$ cat src/rtl/jk_pkg.sv
// Shared JK flip-flop definitions: the {j,k} command encoding and the
// excitation function that picks a command from the present and next value.
package jk_pkg;

  // Encoded as {j,k}, so a command drives a JK cell's inputs directly.
  typedef enum logic [1:0] {
    JK_HOLD   = 2'b00,
    JK_CLEAR  = 2'b01,
    JK_SET    = 2'b10,
    JK_TOGGLE = 2'b11
  } jk_cmd_t;

  // Excitation for one bit. Uses SET/CLEAR rather than TOGGLE where the bit
  // flips, so that each cell's command depends only on the bit's target value.
  function automatic jk_cmd_t jk_excite(input logic q, input logic n);
    if (q == n) begin
      return JK_HOLD;
    end else if (n) begin
      return JK_SET;
    end else begin
      return JK_CLEAR;
    end
  endfunction

endpackage

$ cat src/rtl/jk_cell.sv
// Single-bit JK flip-flop with synchronous active-low reset.
module jk_cell
  import jk_pkg::*;
(
  input  logic clk,
  input  logic reset,
  input  logic j,
  input  logic k,
  output logic q,
  output logic q_bar
);

  // JK update: hold, clear, set or toggle according to {j,k}.
  always_ff @(posedge clk) begin
    if (!reset) begin
      q <= 1'b0;
    end else begin
      case ({j, k})
        JK_HOLD:   q <= q;
        JK_CLEAR:  q <= 1'b0;
        JK_SET:    q <= 1'b1;
        JK_TOGGLE: q <= ~q;
        default:   q <= q;
      endcase
    end
  end

  assign q_bar = ~q;

endmodule

$ cat src/rtl/jk_mod_counter.sv
// Modulo-MODULUS up/down counter built from WIDTH JK cells. Each cycle the
// next count is computed, then translated into per-bit J/K commands.
// Optional build macro: JK_MOD_COUNTER_SATURATE_EN -- the counter sticks at
// its terminal value instead of wrapping, and wrapped is tied to 0.
module jk_mod_counter
  import jk_pkg::*;
#(
  parameter int WIDTH   = 4,
  parameter int MODULUS = 10
) (
  input  logic             clk,
  input  logic             reset,
  input  logic             en,
  input  logic             up,
  input  logic             load,
  input  logic [WIDTH-1:0] load_val,
  output logic [WIDTH-1:0] count,
  output logic             tc,
  output logic             wrapped
);

  localparam logic [WIDTH-1:0] MAX_VAL = WIDTH'(MODULUS - 1);

  logic [WIDTH-1:0] q_bar;
  logic [WIDTH-1:0] nxt;
  logic [WIDTH-1:0] j_vec;
  logic [WIDTH-1:0] k_vec;
  logic             at_zero;
  logic             at_max;

  // Zero detect straight off the inverted cell outputs.
  assign at_zero = &q_bar;
  assign at_max  = (count == MAX_VAL);

  // Terminal count: the step about to be taken would leave the range.
  assign tc = en & (up ? at_max : at_zero);

  // Next count: load (clamped) beats stepping; terminal steps wrap or hold.
  always_comb begin
    nxt = count;
    if (load) begin
      nxt = (load_val > MAX_VAL) ? MAX_VAL : load_val;
    end else if (tc) begin
`ifdef JK_MOD_COUNTER_SATURATE_EN
      nxt = count;
`else
      nxt = up ? '0 : MAX_VAL;
`endif
    end else if (en) begin
      nxt = up ? (count + 1'b1) : (count - 1'b1);
    end
  end

  // Per-bit excitation from present and next value.
  always_comb begin
    j_vec = '0;
    k_vec = '0;
    for (int i = 0; i < WIDTH; i++) begin
      {j_vec[i], k_vec[i]} = jk_excite(count[i], nxt[i]);
    end
  end

  for (genvar i = 0; i < WIDTH; i++) begin : g_cell
    jk_cell u_cell (
      .clk   (clk),
      .reset (reset),
      .j     (j_vec[i]),
      .k     (k_vec[i]),
      .q     (count[i]),
      .q_bar (q_bar[i])
    );
  end

`ifdef JK_MOD_COUNTER_SATURATE_EN
  assign wrapped = 1'b0;
`else
  // One-cycle pulse after a wrapping edge; a load on the same edge suppresses it.
  always_ff @(posedge clk) begin
    if (!reset) begin
      wrapped <= 1'b0;
    end else begin
      wrapped <= tc & ~load;
    end
  end
`endif

endmodule

$ cat config.mk
export PLATFORM = asap7
export DESIGN_NAME = jk_mod_counter
export DESIGN_NICKNAME = d
export VERILOG_FILES = /design/src/rtl/jk_pkg.sv /design/src/rtl/jk_cell.sv /design/src/rtl/jk_mod_counter.sv
export SDC_FILE = /design/constraint.sdc
export NUM_CORES = 1
export LEC_CHECK = 0
export BUFFER_PORTS_ARGS = -buffer_cell BUFx2_ASAP7_75t_R
export CORE_AREA = 1 1 5.1 5.3
export CORNER = BC
export CTS_CLUSTER_DIAMETER = 20
export DETAILED_ROUTE_END_ITERATION = 8
export DIE_AREA = 0 0 6.1 6.3
export SLEW_MARGIN = 20
export SYNTH_ARGS = -nofsm -noshare
export SYNTH_HDL_FRONTEND = slang
export SYNTH_SLANG_ARGS = --single-unit
$ cat constraint.sdc
# times in ps, capacitances in fF
create_clock -name clk -period 220 [get_ports clk]
set_input_delay 22 -clock clk [delete_from_list [all_inputs] [get_ports clk]]
set_output_delay 22 -clock clk [all_outputs]
set_load 10 [all_outputs]
$ cat asap7_excerpts/config.mk
# Some lines of asap7/config.mk
# A value set with ?= is a default, which the design's own settings replace.
export DONT_USE_CELLS          = *x1p*_ASAP7* *xp*_ASAP7*
export DONT_USE_CELLS          += SDF* ICG*
export PLACE_DENSITY ?= 0.60
export MIN_ROUTING_LAYER       ?= M2
export MIN_CLK_ROUTING_LAYER   ?= M4
export MAX_ROUTING_LAYER       ?= M7
$ cat asap7_excerpts/tech.lef
# Some lines of asap7/lef/asap7_tech_1x_201209.lef
LAYER M1
  TYPE ROUTING ;
  DIRECTION VERTICAL ;
  PITCH 0.036 ;
  WIDTH 0.018 ;
END M1
LAYER M2
  TYPE ROUTING ;
  DIRECTION HORIZONTAL ;
  WIDTH 0.018 ;
  PITCH 0.045 0.036 ;
END M2
LAYER M3
  TYPE ROUTING ;
  DIRECTION VERTICAL ;
  PITCH 0.036 ;
  WIDTH 0.018 ;
END M3
LAYER M4
  TYPE ROUTING ;
  DIRECTION HORIZONTAL ;
  PITCH 0.048 ;
  WIDTH 0.024 ;
END M4
LAYER M5
  TYPE ROUTING ;
  DIRECTION VERTICAL ;
  PITCH 0.048 ;
  WIDTH 0.024 ;
END M5
LAYER M6
  TYPE ROUTING ;
  DIRECTION HORIZONTAL ;
  PITCH 0.064 ;
  WIDTH 0.032 ;
END M6
LAYER M7
  TYPE ROUTING ;
  DIRECTION VERTICAL ;
  PITCH 0.064 ;
  WIDTH 0.032 ;
  TYPE ROUTING ;
  DIRECTION VERTICAL ;
END M7
# Some lines of asap7/lef/asap7sc7p5t_28_R_1x_220121a.lef
SITE asap7sc7p5t
  CLASS CORE ;
  SIZE 0.054 BY 0.270 ;
END asap7sc7p5t
$ cat asap7_excerpts/setRC.tcl
# Some lines of asap7/setRC.tcl
# Resistance in kohm and capacitance in fF, per um of wire. Final timing uses extracted values instead.
set_layer_rc -layer M2 -resistance 4.62311E-02 -capacitance 1.84542E-01
set_layer_rc -layer M3 -resistance 3.63251E-02 -capacitance 1.53955E-01
set_layer_rc -layer M4 -resistance 2.03083E-02 -capacitance 1.89434E-01
set_layer_rc -layer M5 -resistance 1.93005E-02 -capacitance 1.71593E-01
set_layer_rc -layer M6 -resistance 1.18619E-02 -capacitance 1.76146E-01
set_layer_rc -layer M7 -resistance 1.25311E-02 -capacitance 1.47030E-01
set_wire_rc -signal -resistance 3.23151E-02 -capacitance 1.73323E-01
set_wire_rc -clock -resistance 5.13971E-02 -capacitance 1.44549E-01
$ cat asap7_excerpts/cells.lib
/* An excerpt, not the whole library; the values are those that the flow read. It holds, for a
   selection of cell families, the type with the most total area after synthesis of run 1. Some
   cells of the worst setup path after layout of run 1 are included. Some of that path's arcs have
   their delay table, with only the index points near the path's slews and loads. Further tables are
   examples, with their first few index points only. Units and nominal conditions, the same in each
   file, are given once. Everything else is left out. */
/* asap7/lib/NLDM/asap7sc7p5t_AO_RVT_FF_nldm_211120.lib.gz */
library (asap7sc7p5t_AO_RVT_FF_nldm_211120) {
  delay_model : table_lookup;
  capacitive_load_unit (1,ff);
  leakage_power_unit : "1pW";
  time_unit : "1ps";
  voltage_unit : "1V";
  nom_temperature : 0;
  nom_voltage : 0.77;
  operating_conditions (PVT_0P77V_0C) {
    process : 1;
    temperature : 0;
    voltage : 0.77;
  }
  lu_table_template (delay_template_7x7_x1) {
    variable_1 : input_net_transition;
    variable_2 : total_output_net_capacitance;
  }
  cell (AO21x2_ASAP7_75t_R) {
    area : 0.10206;
    pin (Y) {
      direction : output;
      function : "(A1 * A2) + (B)";
      timing () {
        related_pin : "A1";
        timing_sense : positive_unate;
        timing_type : combinational;
        cell_fall (delay_template_7x7_x1) {
          index_1 ("10, 20, 40");
          index_2 ("2.88, 5.76");
          values ( \
            "21.3542, 25.482", \
            "24.496, 28.6071", \
            "29.7824, 33.9619" \
          );
        }
      }
    }
    pin (A1) {
      direction : input;
      capacitance : 0.619635;
    }
    pin (A2) {
      direction : input;
      capacitance : 0.635558;
    }
    pin (B) {
      direction : input;
      capacitance : 0.635811;
    }
  }
}
/* asap7/lib/NLDM/asap7sc7p5t_INVBUF_RVT_FF_nldm_220122.lib.gz */
library (asap7sc7p5t_INVBUF_RVT_FF_nldm_211120) {
  lu_table_template (delay_template_7x7_x1) {
    variable_1 : input_net_transition;
    variable_2 : total_output_net_capacitance;
  }
  cell (BUFx2_ASAP7_75t_R) {
    area : 0.0729;
    pin (Y) {
      direction : output;
      function : "A";
      timing () {
        related_pin : "A";
        timing_sense : positive_unate;
        timing_type : combinational;
        cell_rise (delay_template_7x7_x1) {
          index_1 ("5, 10");
          index_2 ("5.76, 11.52");
          values ( \
            "19.2469, 27.0069", \
            "20.7855, 28.5441" \
          );
        }
      }
    }
    pin (A) {
      direction : input;
      capacitance : 0.577042;
    }
  }
  cell (INVx2_ASAP7_75t_R) {
    area : 0.05832;
    pin (Y) {
      direction : output;
      function : "!A";
      timing () {
        related_pin : "A";
        timing_sense : negative_unate;
        timing_type : combinational;
        cell_fall (delay_template_7x7_x1) {
          index_1 ("20, 40, 80");
          index_2 ("2.88, 5.76");
          values ( \
            "9.84565, 14.151", \
            "12.6278, 18.3764", \
            "15.9492, 23.5895" \
          );
        }
      }
    }
    pin (A) {
      direction : input;
      capacitance : 1.32045;
    }
  }
}
/* asap7/lib/NLDM/asap7sc7p5t_SIMPLE_RVT_FF_nldm_211120.lib.gz */
library (asap7sc7p5t_SIMPLE_RVT_FF_nldm_250407) {
  lu_table_template (delay_template_7x7) {
    variable_1 : input_net_transition;
    variable_2 : total_output_net_capacitance;
  }
  cell (AND4x1_ASAP7_75t_R) {
    area : 0.10206;
    cell_leakage_power : 60.849;
    leakage_power () {
      value : 60.849;
    }
    pin (Y) {
      direction : output;
      function : "(A * B * C * D)";
    }
    pin (A) {
      direction : input;
      capacitance : 0.65759;
    }
    pin (B) {
      direction : input;
      capacitance : 0.613859;
    }
    pin (C) {
      direction : input;
      capacitance : 0.612111;
    }
    pin (D) {
      direction : input;
      capacitance : 0.630056;
    }
  }
  cell (OR3x1_ASAP7_75t_R) {
    area : 0.08748;
    pin (Y) {
      direction : output;
      function : "(A) + (B) + (C)";
      timing () {
        related_pin : "B";
        timing_sense : positive_unate;
        timing_type : combinational;
        cell_fall (delay_template_7x7) {
          index_1 ("5, 10, 20");
          index_2 ("1.44, 2.88");
          values ( \
            "21.7814, 26.0397", \
            "22.8326, 27.0857", \
            "25.0305, 29.2927" \
          );
        }
      }
    }
    pin (A) {
      direction : input;
      capacitance : 0.653695;
    }
    pin (B) {
      direction : input;
      capacitance : 0.613187;
    }
    pin (C) {
      direction : input;
      capacitance : 0.646268;
    }
  }
  cell (XNOR2x2_ASAP7_75t_R) {
    area : 0.16038;
    cell_leakage_power : 154.365;
    leakage_power () {
      value : 154.365;
    }
    pin (Y) {
      direction : output;
      function : "(A * B) + (!A * !B)";
    }
    pin (A) {
      direction : input;
      capacitance : 1.08224;
    }
    pin (B) {
      direction : input;
      capacitance : 1.01434;
    }
  }
}
/* asap7/lib/NLDM/asap7sc7p5t_SEQ_RVT_FF_nldm_220123.lib */
library (asap7sc7p5t_SEQ_RVT_FF_nldm_220123) {
  lu_table_template (delay_template_7x7) {
    variable_1 : input_net_transition;
    variable_2 : total_output_net_capacitance;
  }
  power_lut_template (passive_power_template_7x1) {
    variable_1 : input_transition_time;
  }
  cell (DFFHQNx1_ASAP7_75t_R) {
    area : 0.2916;
    leakage_power () {
      value : 150.698;
    }
    pin (QN) {
      direction : output;
      function : "IQN";
      timing () {
        related_pin : "CLK";
        timing_sense : non_unate;
        timing_type : rising_edge;
        cell_rise (delay_template_7x7) {
          index_1 ("5, 10");
          index_2 ("2.88, 5.76");
          values ( \
            "42.5329, 51.6495", \
            "44.0722, 53.2093" \
          );
        }
      }
    }
    pin (CLK) {
      direction : input;
      capacitance : 0.52201;
      internal_power () {
        when : "(!D * !QN)";
        fall_power (passive_power_template_7x1) {
          index_1 ("5, 10");
          values ( \
            "0.729938, 0.724046" \
          );
        }
      }
    }
    pin (D) {
      direction : input;
      capacitance : 0.62135;
    }
    ff (IQN,IQNN) {
      clocked_on : "CLK";
      next_state : "!D";
    }
  }
}
Word-level counts from Yosys, hierarchy flattened

Index checks and enable logic that the tools add are counted.

Latch bits: 0
ROM bits: 0
Flip-flop bits (word level): 5
Memory bits (writable): 0
Output and inout port bits: 6
Memories: 0
Word-level logic and storage cells: 56

Divide/modulo/power cells: 0
Shift operators: 0
$add $sub $neg: 2
Multipliers: 0
Reductions and logical operators: 5
Muxes and demuxes: 19
Bitwise gates (word level): 7
Order comparisons: 1
Eq/ne operators: 17

Operators by type and width:

| operator                                             | number |
|---|---|
| 2-to-1 mux 4 bit                                     | 6 |
| equality test 2 bit (second input constant)          | 8 |
| 2-to-1 mux 2 bit                                     | 8 |
| case mux 1 bit (3 select lines)                      | 4 |
| equality test 2 x 1 -> 1 bit (second input constant) | 4 |
| logical NOT 2 bit                                    | 4 |
| NOT 1 bit                                            | 5 |
| adder 4 x 1 -> 4 bit (second input constant)         | 1 |
| equality test 1 bit                                  | 4 |
| equality test 4 bit (second input constant)          | 1 |
| > comparator 4 bit (second input constant)           | 1 |
| AND reduction 4 bit                                  | 1 |
| subtractor 4 x 1 -> 4 bit (second input constant)    | 1 |
| bitwise AND 1 bit                                    | 2 |
| 2-to-1 mux 1 bit                                     | 1 |

Longest topological paths before layout

Gate-level depths: netlist of run 1.

Depth after elaboration: 10
Depth in mapped cells: 6

Modules after synthesis

A second synthesis of run 1 with hierarchy kept.

Cells, all modules: 66
Area total of the unflattened synthesis: 7.377 µm²

Modules (own cells, without submodules):

| module         | instances | cells each | seq. area each (µm²) | area each (µm²) |
|---|---|---|---|---|
| jk_mod_counter | 1         | 46         | 0.292                | 4.928 |
| jk_cell        | 4         | 5          | 0.292                | 0.612 |

Least setup slack after synthesis of run 1

OpenSTA, ideal clock, no wires.

Path type: reg-to-reg
Start point: register g_cell[0].u_cell.q
End point: register g_cell[2].u_cell.q
Setup time: 15.1 ps
Cell stages (with the launch flop): 7
Data arrival time: 152.1 ps
Setup slack: 52.7 ps
Buffers on the path: 0
Period minus slack after synthesis: 167.3 ps
Cell sequence: DFFHQNx1 -> INVx2 -> FAx1 -> XOR2x2 -> AND2x2 -> XNOR2x2 -> AO21x1

Cells in the longest elaborated chain, start to end: 10
Elaborated cells between the ends (all ways): 19

Ends and longest elaborated chain:

| what                                                                       | RTL line                   | source |
|---|---|---|
| from (decl)                                                                | jk_cell.sv:9               | `output logic q,` |
| from (signal assigned)                                                     | jk_cell.sv:19              | `JK_HOLD: q <= q;` |
| from (signal assigned)                                                     | jk_cell.sv:22              | `JK_TOGGLE: q <= ~q;` |
| from (signal assigned)                                                     | jk_cell.sv:23              | `default: q <= q;` |
| branches (longest 4 deep; another with subtractor 4 x 1 -> 4 bit)          | n/a                        |  |
| 2-to-1 mux 4 bit *                                                         | jk_mod_counter.sv:43       | `end else if (tc) begin` |
| 2-to-1 mux 4 bit *                                                         | jk_mod_counter.sv:41       | `if (load) begin` |
| 2-to-1 mux 2 bit / equality test 1 bit (equally long branches)             | jk_pkg.sv:18, jk_pkg.sv:16 |  |
| 2-to-1 mux 2 bit *                                                         | jk_pkg.sv:16               | `if (q == n) begin` |
| equality test 2 x 1 -> 1 bit / equality test 2 bit (equally long branches) | jk_cell.sv:18              | `case ({j, k})` |
| case mux 1 bit (3 select lines)                                            | jk_cell.sv:18              |  |
| to (signal assigned)                                                       | jk_cell.sv:19              |  |
| to (signal assigned)                                                       | jk_cell.sv:22              |  |
| to (signal assigned)                                                       | jk_cell.sv:23              |  |
| to (decl)                                                                  | jk_cell.sv:9               |  |

Every way passes the cells marked *.
A chain may end at the register's enable or synchronous reset.

Worst setup path in the final report of run 1

Start point: register g_cell[0].u_cell.q
End point: output port tc

Cells in the longest elaborated chain, start to end: 4
Elaborated cells between the ends (all ways): 5

Ends and longest elaborated chain:

| what                | RTL line             | source |
|---|---|---|
| NOT 1 bit           | jk_cell.sv:28        | `assign q_bar = ~q;` |
| AND reduction 4 bit | jk_mod_counter.sv:32 | `assign at_zero = &q_bar;` |
| 2-to-1 mux 1 bit *  | jk_mod_counter.sv:36 | `assign tc = en & (up ? at_max : at_zero);` |
| bitwise AND 1 bit * | jk_mod_counter.sv:36 |  |
| to (decl)           | jk_mod_counter.sv:18 | `output logic tc,` |

Every way passes the cells marked *; elsewhere a longest branch is shown, timed or not.

Cells and area after synthesis of run 1, for the excerpt's cell types

Cells by type:

| library cell     | number | area (µm²) |
|---|---|---|
| DFFHQNx1         | 5      | 1.458 |
| XNOR2x2          | 3      | 0.481 |
| AND4x1           | 3      | 0.306 |
| BUFx2            | 4      | 0.292 |
| OR3x1            | 3      | 0.262 |
| INVx2            | 3      | 0.175 |
| AO21x2           | 1      | 0.102 |
| other types (13) | 25     | 2.304 |
| total            | 47     | 5.380 |

Slew, load and delay along the final worst setup path of run 1

Loads are pin plus wire capacitance. Wire resistance can move a delay away from a plain table lookup.

Path type: reg-to-output
Launch clock arrival: 26.1 ps

Arc by arc:

| library cell | pins      | edge in and out | wire delay to the input (ps) | slew at the input (ps) | load capacitance (fF) | cell delay (ps) | arrival at the output (ps) |
|---|---|---|---|---|---|---|---|
| DFFHQNx1     | CLK -> QN | rise -> rise    | 0.0                          | 8.9                    | 3.98                  | 47.0            | 73.1 |
| INVx2        | A -> Y    | rise -> fall    | 0.4                          | 33.1                   | 4.22                  | 14.0            | 87.5 |
| OR3x1        | B -> Y    | fall -> fall    | 0.1                          | 18.6                   | 2.13                  | 26.6            | 114.2 |
| AO21x2       | A1 -> Y   | fall -> fall    | 0.4                          | 16.1                   | 2.92                  | 23.2            | 137.8 |
| INVx2        | A -> Y    | fall -> rise    | 0.3                          | 12.0                   | 1.43                  | 6.6             | 144.7 |
| BUFx2        | A -> Y    | rise -> rise    | 0.2                          | 7.6                    | 10.14                 | 25.4            | 170.3 |

Data arrival time: 171.2 ps
Data required time: 198.0 ps
Setup slack: 26.8 ps

==> results.txt, run 1 <==
----------------------------------------------------
[Global route]
  Largest net degree at the start of global routing ... 7
  Remaining Overflow, GRT ... 0
  Overall global routing resource usage ... ~3.7%
  Wire length of the first global-routing pass ... approximately 170 um
  Vias in the first global route ... 414

[Placed design]
  Setup Slack @ Placement ... between 40 and 50 ps
  DP HPWL ... 87.6 um
  Cell Count Post-Placement ... between 80 and 90
  Post-detailed-placement cell area ... about 7.0 um2
  Final weighted congestion of routability-driven global placement ... around 0.46
  Count of input and output buffers ... 14

[Setup path]
  Worst reg-to-reg setup slack ... 48 ps
  Setup crit end kind ... primary output
  Setup crit start ... g_cell[0].u_cell.q$_SDFFE_PN0N_
  Cell repeated most along the worst path ... INVx2
  Crit Path Max Fanout ... 4
  Startpoint-to-endpoint class of the critical path ... register to primary output
  Worst r2r src ... g_cell[0].u_cell.q$_SDFFE_PN0N_
  Startpoint type of the worst setup path ... register
  Max stage delay on crit path ... 47 ps
  Slowest cell on crit path ... DFFHQNx1
  Worst endpoint required time ... between 150 and 200 ps
  Data arrival time of the worst path ... 171 ps
  CP Cell Sequence ... INVx2 > OR3x1 > AO21x2 > INVx2 > BUFx2

[Drt]
  First-iteration detailed-routing DRC count ... 9
  Total via count after detailed routing ... 427
  Post-DRT Antenna Nets ... 0
  DRC ... 0
  Per-cell routed wire length ... 1.12 um
  Iteration count of the initial detailed-routing pass ... 2
  Aggregate routed wire length ... roughly 100 um
  Mean number of vias per cell ... about 4.7

[Cells and area]
  Layout overhead on the synthesized area ... 35.2%
  Net count reported at finish ... 72
  Fraction of layout instances using a drive strength above 1 ... around 56%
  Antenna diodes ... 0
  Fill cells ... 93
  Number of cells in the finished layout apart from fillers ... 91
  Cell area after layout ... about 7.3 um2

[Clocking]
  CTS tree ... done
  Master cell of the clock root buffer ... BUFx2
  Clock slew seen by the registers of the worst setup and hold paths ... a little under 9 ps
  Count of hold-fix buffers inserted at cts ... 0
  Clock insertion delay at the later pin of the skew report ... ~26 ps
  Setup bufs post-CTS ... 0
  Number of clock sinks seen by CTS ... 5
  Number of gates resized after CTS ... 0
  Max Buffers Root-to-Sink ... 2
  Inserted Clock Buffers ... 3
  H-tree depth ... 1

[Power and ir drop]
  VDD IR max ... around 2700 uV
  Power density over cell area ... approximately 17000 nW/um2
  Post-layout power ... between 0.0001 and 0.00015 W
  Leakage Power ... between 4 and 5 nW

[Timing]
  Tightest Pin Transition ... 34.8 ps
  Setup repair after global routing missed its margin ... false
  Hold Violations, Final ... 0
  Final setup violation count ... 0
  Fmax ... just over 5000 MHz
  Slew HR ... 89.1%
  Final-layout setup total negative slack ... 0 ps
  Final Cycle Share ... between 80% and 90%
  Final worst-path setup slack ... 26.8 ps
  Final Skew ... around 1.1 ps
  Max Slew Vio Count ... 0
  Final critical-path required period ... about 190 ps

[Yosys]
  Mean area per synthesized cell ... 0.114 um2
  Share of async-settable or async-resettable flops after synthesis ... 0%
  Number of nets in the synthesized netlist ... between 50 and 60
  Register bit count reported by yosys ... 5
  Post-synthesis cell area ... 5.38 um2
  Yosys warning total ... 1
  Top area cells in the synthesized netlist ... DFFHQNx1 27%, XNOR2x2 8.9%, AND4x1 5.7%
  Sequential share of the synthesized area ... a little over a quarter
  Cell with the most instances after synthesis ... INVx1
  Predominant post-synthesis flop cell ... DFFHQNx1
  Biggest area consumer among synthesized cells ... DFFHQNx1
  Number of instances in the synthesized netlist ... 47
  Top cell type's share of synthesized area ... approximately 27%
  Leading cell types by count after synthesis ... 6 x INVx1, 5 x DFFHQNx1, 4 x BUFx2
  Cell variety after synth ... 20

[Status]
  Run status ... finished, final reports clean

[Job]
  Max Cap Violations ... 0

[Die]
  Total Die Area ... 38.4 um2
  Top-Level Pins ... 15
  Core Area ... roughly 16 um2
  Horizontal extent of the die ... 6.10 um
  Number of cell rows ... 15
  Die Height ... roughly 6.3 um
  Initial Utilization ... about 33%

[Hold path]
  Worst hold path type ... input port to register
  Startpoint of the worst hold path ... reset

----------------------------------------------------
## final timing paths
| check | end | cells after the start |
|---|---|---|
| setup / recovery | tc | 5 |
| hold reg to reg | g_cell[3].u_cell.q$_SDFFE_PN0N_ | 2 |
| hold / removal | wrapped$_SDFF_PN0_ | 2 |
| setup reg to reg | g_cell[1].u_cell.q$_SDFFE_PN0N_ | 6 |
## worst max-delay path, delay by kind of cell (launching register included)
kind            cells  cell delay, ps
buf+inv             3              46
flops               1              47
simple gates        1              27
compound gates      1              23
## final cells by class
type	count	area [um2]	share of cell area, %
Multi-Input combinational cell	28	3.12	42.9
Sequential cell	5	1.46	20.0
Timing Repair Buffer	14	1.02	14.0
Tap cell	30	0.875	12.0
Inverter	10	0.510	7.01
Clock buffer	4	0.292	4.01
## where the power goes
part,switching [W],internal (W)
Combinational,0.0000253,0.0000213
Clock,0.0000140,0.0000238
Sequential,0.00000288,0.0000380
Total,0.0000422,0.0000831
## registers in the layout, summed over array words and instances (netlist names)
register	count
wrapped	1
g_cell.u_cell.q	4
## cells in the final DEF, fill, tap and decap left out
cell,synthesis,final
XOR2x2,1,1
AND2x2,2,2
XNOR2x2,3,3
DFFHQNx1,5,5
INVx2,3,3
BUFx2,4,18
INVx3,1,1
NOR2x1,1,1
OR3x1,3,3
AO22x2,1,1
AND3x1,3,3
OA211x2,2,2
INVx1,6,6
AO21x1,1,1
OA21x2,2,2
FAx1,1,1
NAND2x1,2,2
AO21x2,1,1
AND4x1,3,3
AO32x1,2,2
## per-stage QoR
step	hold slack, ps	utilization [%]
2_1_floorplan	22.0	-
3_3_place_gp	41.1	42.6
3_5_place_dp	40.8	42.6
4_1_cts	12.2	44.4
5_1_grt	12.6	44.4
6_report	12.4	44.4
## layer usage
| metal | part of all wire [%] | wire length, um | track usage (%) | vias up |
|---|---|---|---|---|
| M1 | - | - | - | 180 |
| M2 | 43 | 44 | 7.91 | 217 |
| M3 | 39 | 40 | 5.29 | 25 |
| M4 | 11 | 11 | 2.41 | 5 |
| M5 | 4.9 | 5 | 3.26 | 0 |
| M6 | 0 | 0 | 0 | 0 |
| M7 | 0 | 0 | 0 | - |
## cells by family (layout without fill, tap and decap cells)
kind of cell / after synthesis / count (layout) / synth area share (%)
and+or+nand+nor: 14 / 14 / 23.6
buffers and inverters: 14 / 28 / 14.9
AOI/OAI and AO/OA: 9 / 9 / 18.7
DFF: 5 / 5 / 27.1
xor gates and xnor gates: 4 / 4 / 11.9
adders and majority gates: 1 / 1 / 3.79
Power figures use the tool's default switching activity.
==> run 2, diff against run 1 <==
- PLACE_DENSITY: default -> 0.7
- SYNTH_HIERARCHICAL: default -> 1
- SYNTH_MINIMUM_KEEP_SIZE: default -> 0
==> run 2 against run 1 <==
  * Critical endpoint unchanged
  * Via count grew 50%
  * Flip-flop and latch count unchanged
  * Area after synthesis up 37%
  * Fmax shrank 8.7%
  * Register-to-register slack worse by 25 ps
  * Critical path type unchanged
  * Synthesized cell count grew 40%
  * Design area rose by 31%
  * Core utilization grew 14 points
  * Final cell count increased by 25%
  * Largest cell class unchanged
  * Total power up 38%
==> results.txt, run 2 <==
----------------------------------------------------
[Clocking]
  Number of clock sinks seen by CTS ... 5 (unchanged)
  Clock slew seen by the registers of the worst setup and hold paths ... 9 ps (about the same)
  Inserted Clock Buffers ... 3 (unchanged)
  Count of hold-fix buffers inserted at cts ... 0 (unchanged)
  Master cell of the clock root buffer ... BUFx2
  CTS tree ... done
  Max Buffers Root-to-Sink ... 2 (unchanged)
  H-tree depth ... 1 (unchanged)
  Clock insertion delay at the later pin of the skew report ... 26 ps (about the same)

[Placed design]
  Post-detailed-placement cell area ... 9.17 um2 (+31%)
  Count of input and output buffers ... 14 (unchanged)
  Setup Slack @ Placement ... 18.1 ps (-29.9 ps)
  DP HPWL ... 115 um (+31%)
  Final weighted congestion of routability-driven global placement ... 0.476 (+2.5%)
  Cell Count Post-Placement ... 109 (+25%)

[Cells and area]
  Cell area after layout ... 9.56 um2 (+31%)
  Largest registers ... g_cell.u_cell/q (4), wrapped (1)
  Layout overhead on the synthesized area ... 29.7%
  Commonest non-fill, non-tap cell in the layout ... BUFx2
  Fraction of layout instances using a drive strength above 1 ... 53.6% (-2.2 points)
  Leading cell types in the layout, fill and taps excluded ... 17 x BUFx2, 6 x NOR2x1, 6 x AND2x2
  Antenna diodes ... 0 (unchanged)
  Net count reported at finish ... 95 (+32%)
  Number of cells in the finished layout apart from fillers ... 114 (+25%)
  Flip-flop count of the largest register after layout ... 4 (unchanged)
  Register bank with the most flops ... g_cell.u_cell/q

[Yosys]
  Number of nets in the synthesized netlist ... 76 (+33%)
  Register bit count reported by yosys ... 5 (unchanged)
  Yosys warning total ... 36 (+35)
  Post-synthesis cell area ... 7.38 um2 (+37%)
  Cell with the most instances after synthesis ... INVx1
  Top cell type's share of synthesized area ... 19.8% (-7.3 points)
  Number of instances in the synthesized netlist ... 66 (+40%)
  Cell variety after synth ... 26 (+30%)
  Share of async-settable or async-resettable flops after synthesis ... 0% (unchanged)
  Leading cell types by count after synthesis ... 9 x INVx1, 6 x AND2x2, 6 x NOR2x1
  Mean area per synthesized cell ... 0.112 um2 (-2.4%)
  Sequential share of the synthesized area ... 19.8% (-7.3 points)
  Biggest area consumer among synthesized cells ... DFFHQNx1
  Top area cells in the synthesized netlist ... DFFHQNx1 20%, AND2x2 7.1%, NOR2x1 7.1%
  Predominant post-synthesis flop cell ... DFFHQNx1

[Global route]
  Vias in the first global route ... 615 (+49%)
  Largest net degree at the start of global routing ... 12 (+5)
  Wire length of the first global-routing pass ... 242 um (+45%)
  Remaining Overflow, GRT ... 0 (unchanged)
  Overall global routing resource usage ... 4.98% (+1.3 points)

[Drt]
  First-iteration detailed-routing DRC count ... 4 (-5)
  Post-DRT Antenna Nets ... 0 (unchanged)
  Wire length on M2 ... 56 um (+27%)
  Mean number of vias per cell ... 5.63 (+20%)
  Length of routed M4 wiring ... 12 um (+9.1%)
  Aggregate routed wire length ... 144 um (+41%)
  DRC ... 0 (unchanged)
  Per-cell routed wire length ... 1.26 um (+13%)
  M3 wire len ... 65 um (+63%)
  Total via count after detailed routing ... 642 (+50%)
  Iteration count of the initial detailed-routing pass ... 2 (unchanged)

[Timing]
  Final worst-path setup slack ... 8.30 ps (-18.5 ps)
  Final setup violation count ... 0 (unchanged)
  Final Skew ... 0.910 ps (-0.176 ps)
  Setup repair after global routing missed its margin ... false
  Fmax ... 4720 MHz (-8.7%)
  Tightest Pin Transition ... 37.0 ps (+2.20 ps)
  Final critical-path required period ... 212 ps (+18.5 ps)
  Slew HR ... 88.4% (-0.69 points)
  Final-layout setup total negative slack ... 0 ps (unchanged)
  Hold Violations, Final ... 0 (unchanged)
  Max Slew Vio Count ... 0 (unchanged)
  Final Cycle Share ... 96.2% (+8.4 points)
  Worst hold slack across all endpoints ... 12.4 ps (-0.0569 ps)

[Setup path]
  Setup crit start ... g_cell[1].u_cell/q$_SDFFE_PN0N_
  Critical R2R Capture ... g_cell[2].u_cell/q$_SDFFE_PN0N_
  Slowest cell on crit path ... DFFHQNx1
  Max stage delay on crit path ... 46 ps (about the same)
  Setup crit end kind ... primary output
  Worst endpoint required time ... 198 ps (about the same)
  Startpoint type of the worst setup path ... register
  Startpoint-to-endpoint class of the critical path ... register to primary output
  Crit Path Max Fanout ... 6 (+2)
  Data arrival time of the worst path ... 190 ps (+18 ps)
  Worst reg-to-reg setup slack ... 23 ps (-25 ps)
  Dominant delay contributor by cell family on the critical path ... simple AND/OR/NAND/NOR gates
  CP Cell Sequence ... INVx2 > NOR2x1 > AND5x1 > OR2x2 > BUFx3
  Crit. path cell count ... 5 (unchanged)
  CP Capture Point ... tc
  Worst r2r src ... g_cell[1].u_cell/q$_SDFFE_PN0N_
  Crit path buffers/inverters ... 2 (-1)
  Cell depth of the worst flop-to-flop path ... 8 (+2)

[Die]
  Number of cell rows ... 15 (unchanged)
  Die Height ... 6.30 um (unchanged)
  Initial Utilization ... 45.0% (+12 points)
  Horizontal extent of the die ... 6.10 um (unchanged)
  Total Die Area ... 38.4 um2 (unchanged)
  Core Area ... 16.4 um2 (unchanged)
  Top-Level Pins ... 15 (unchanged)

[Power and ir drop]
  VDD IR max ... 4000 uV (+47%)
  Leakage Power ... 6.07 nW (+42%)
  Power density over cell area ... 18000 nW/um2 (+4.8%)

[Job]
  Max Cap Violations ... 0 (unchanged)

[Hold path]
  Worst hold path type ... input port to register

[Status]
  Run status ... finished, final reports clean

----------------------------------------------------
run 2: layer usage:
metal  track usage, %  up-vias  share of wire, %
M6                  0        0                 0
M4               2.75       13               8.3
M5               2.94        0               6.3
M3               8.71       35                45
M2               10.4      332                39
M1                  -      262                 -
M7                  0        -                 0
run 2: how the worst min path moves through the flow:
stage	start	end	slack (ps)	cells past startpoint
finish	reset	g_cell[2].u_cell/q$_SDFFE_PN0N_	12	2
detailed placement	reset	g_cell[2].u_cell/q$_SDFFE_PN0N_	41	2
global placement	reset	g_cell[2].u_cell/q$_SDFFE_PN0N_	41	2
global route	reset	g_cell[2].u_cell/q$_SDFFE_PN0N_	12	2
floorplan	reset	g_cell[0].u_cell/q$_SDFFE_PN0N_	22	1
CTS	reset	g_cell[0].u_cell/q$_SDFFE_PN0N_	12	2
run 2: where the power goes:
group	total, W	switching (W)	internal (W)
sequential	0.0000459	0.00000482	0.0000410
clock	0.0000385	0.0000147	0.0000238
combinational	0.0000882	0.0000508	0.0000374
total	0.000173	0.0000703	0.000102
run 2: kinds of logic (layout without fill, tap and decap cells):
group                    after synthesis  in the layout  share of synthesized area (%)
XOR/XNOR                               1              1                           2.17
AND/OR/NAND/NOR                       31             31                           41.1
adder cells (fa/ha/maj)                1              1                           2.77
AO/OA/AOI/OAI                         16             16                           23.9
flip-flops                             5              5                           19.8
buffers and inverters                 12             30                           10.3
run 2: layout make-up:
class                   instances  area (um2)
clock buffers                   4       0.292
fillers                        86        6.84
inverters                       9       0.481
multi-input cells              49        5.16
flip-flops and latches          5        1.46
well taps                      30       0.875
repair buffers                 17        1.30
run 2: timing repair:
action | 4_1_cts | 5_1_grt
setup buffers | 0 | 1
resized for setup | 0 | 1
setup endpoints to repair | 0 | 1
run 2: stage by stage:
stage,power (W),util [%]
after global placement,0.000133,55.9
after global routing,0.000178,58.3
after floorplan,0.000120,-
after CTS,0.000171,57.7
final,0.000173,58.3
after detailed placement,0.000133,55.9
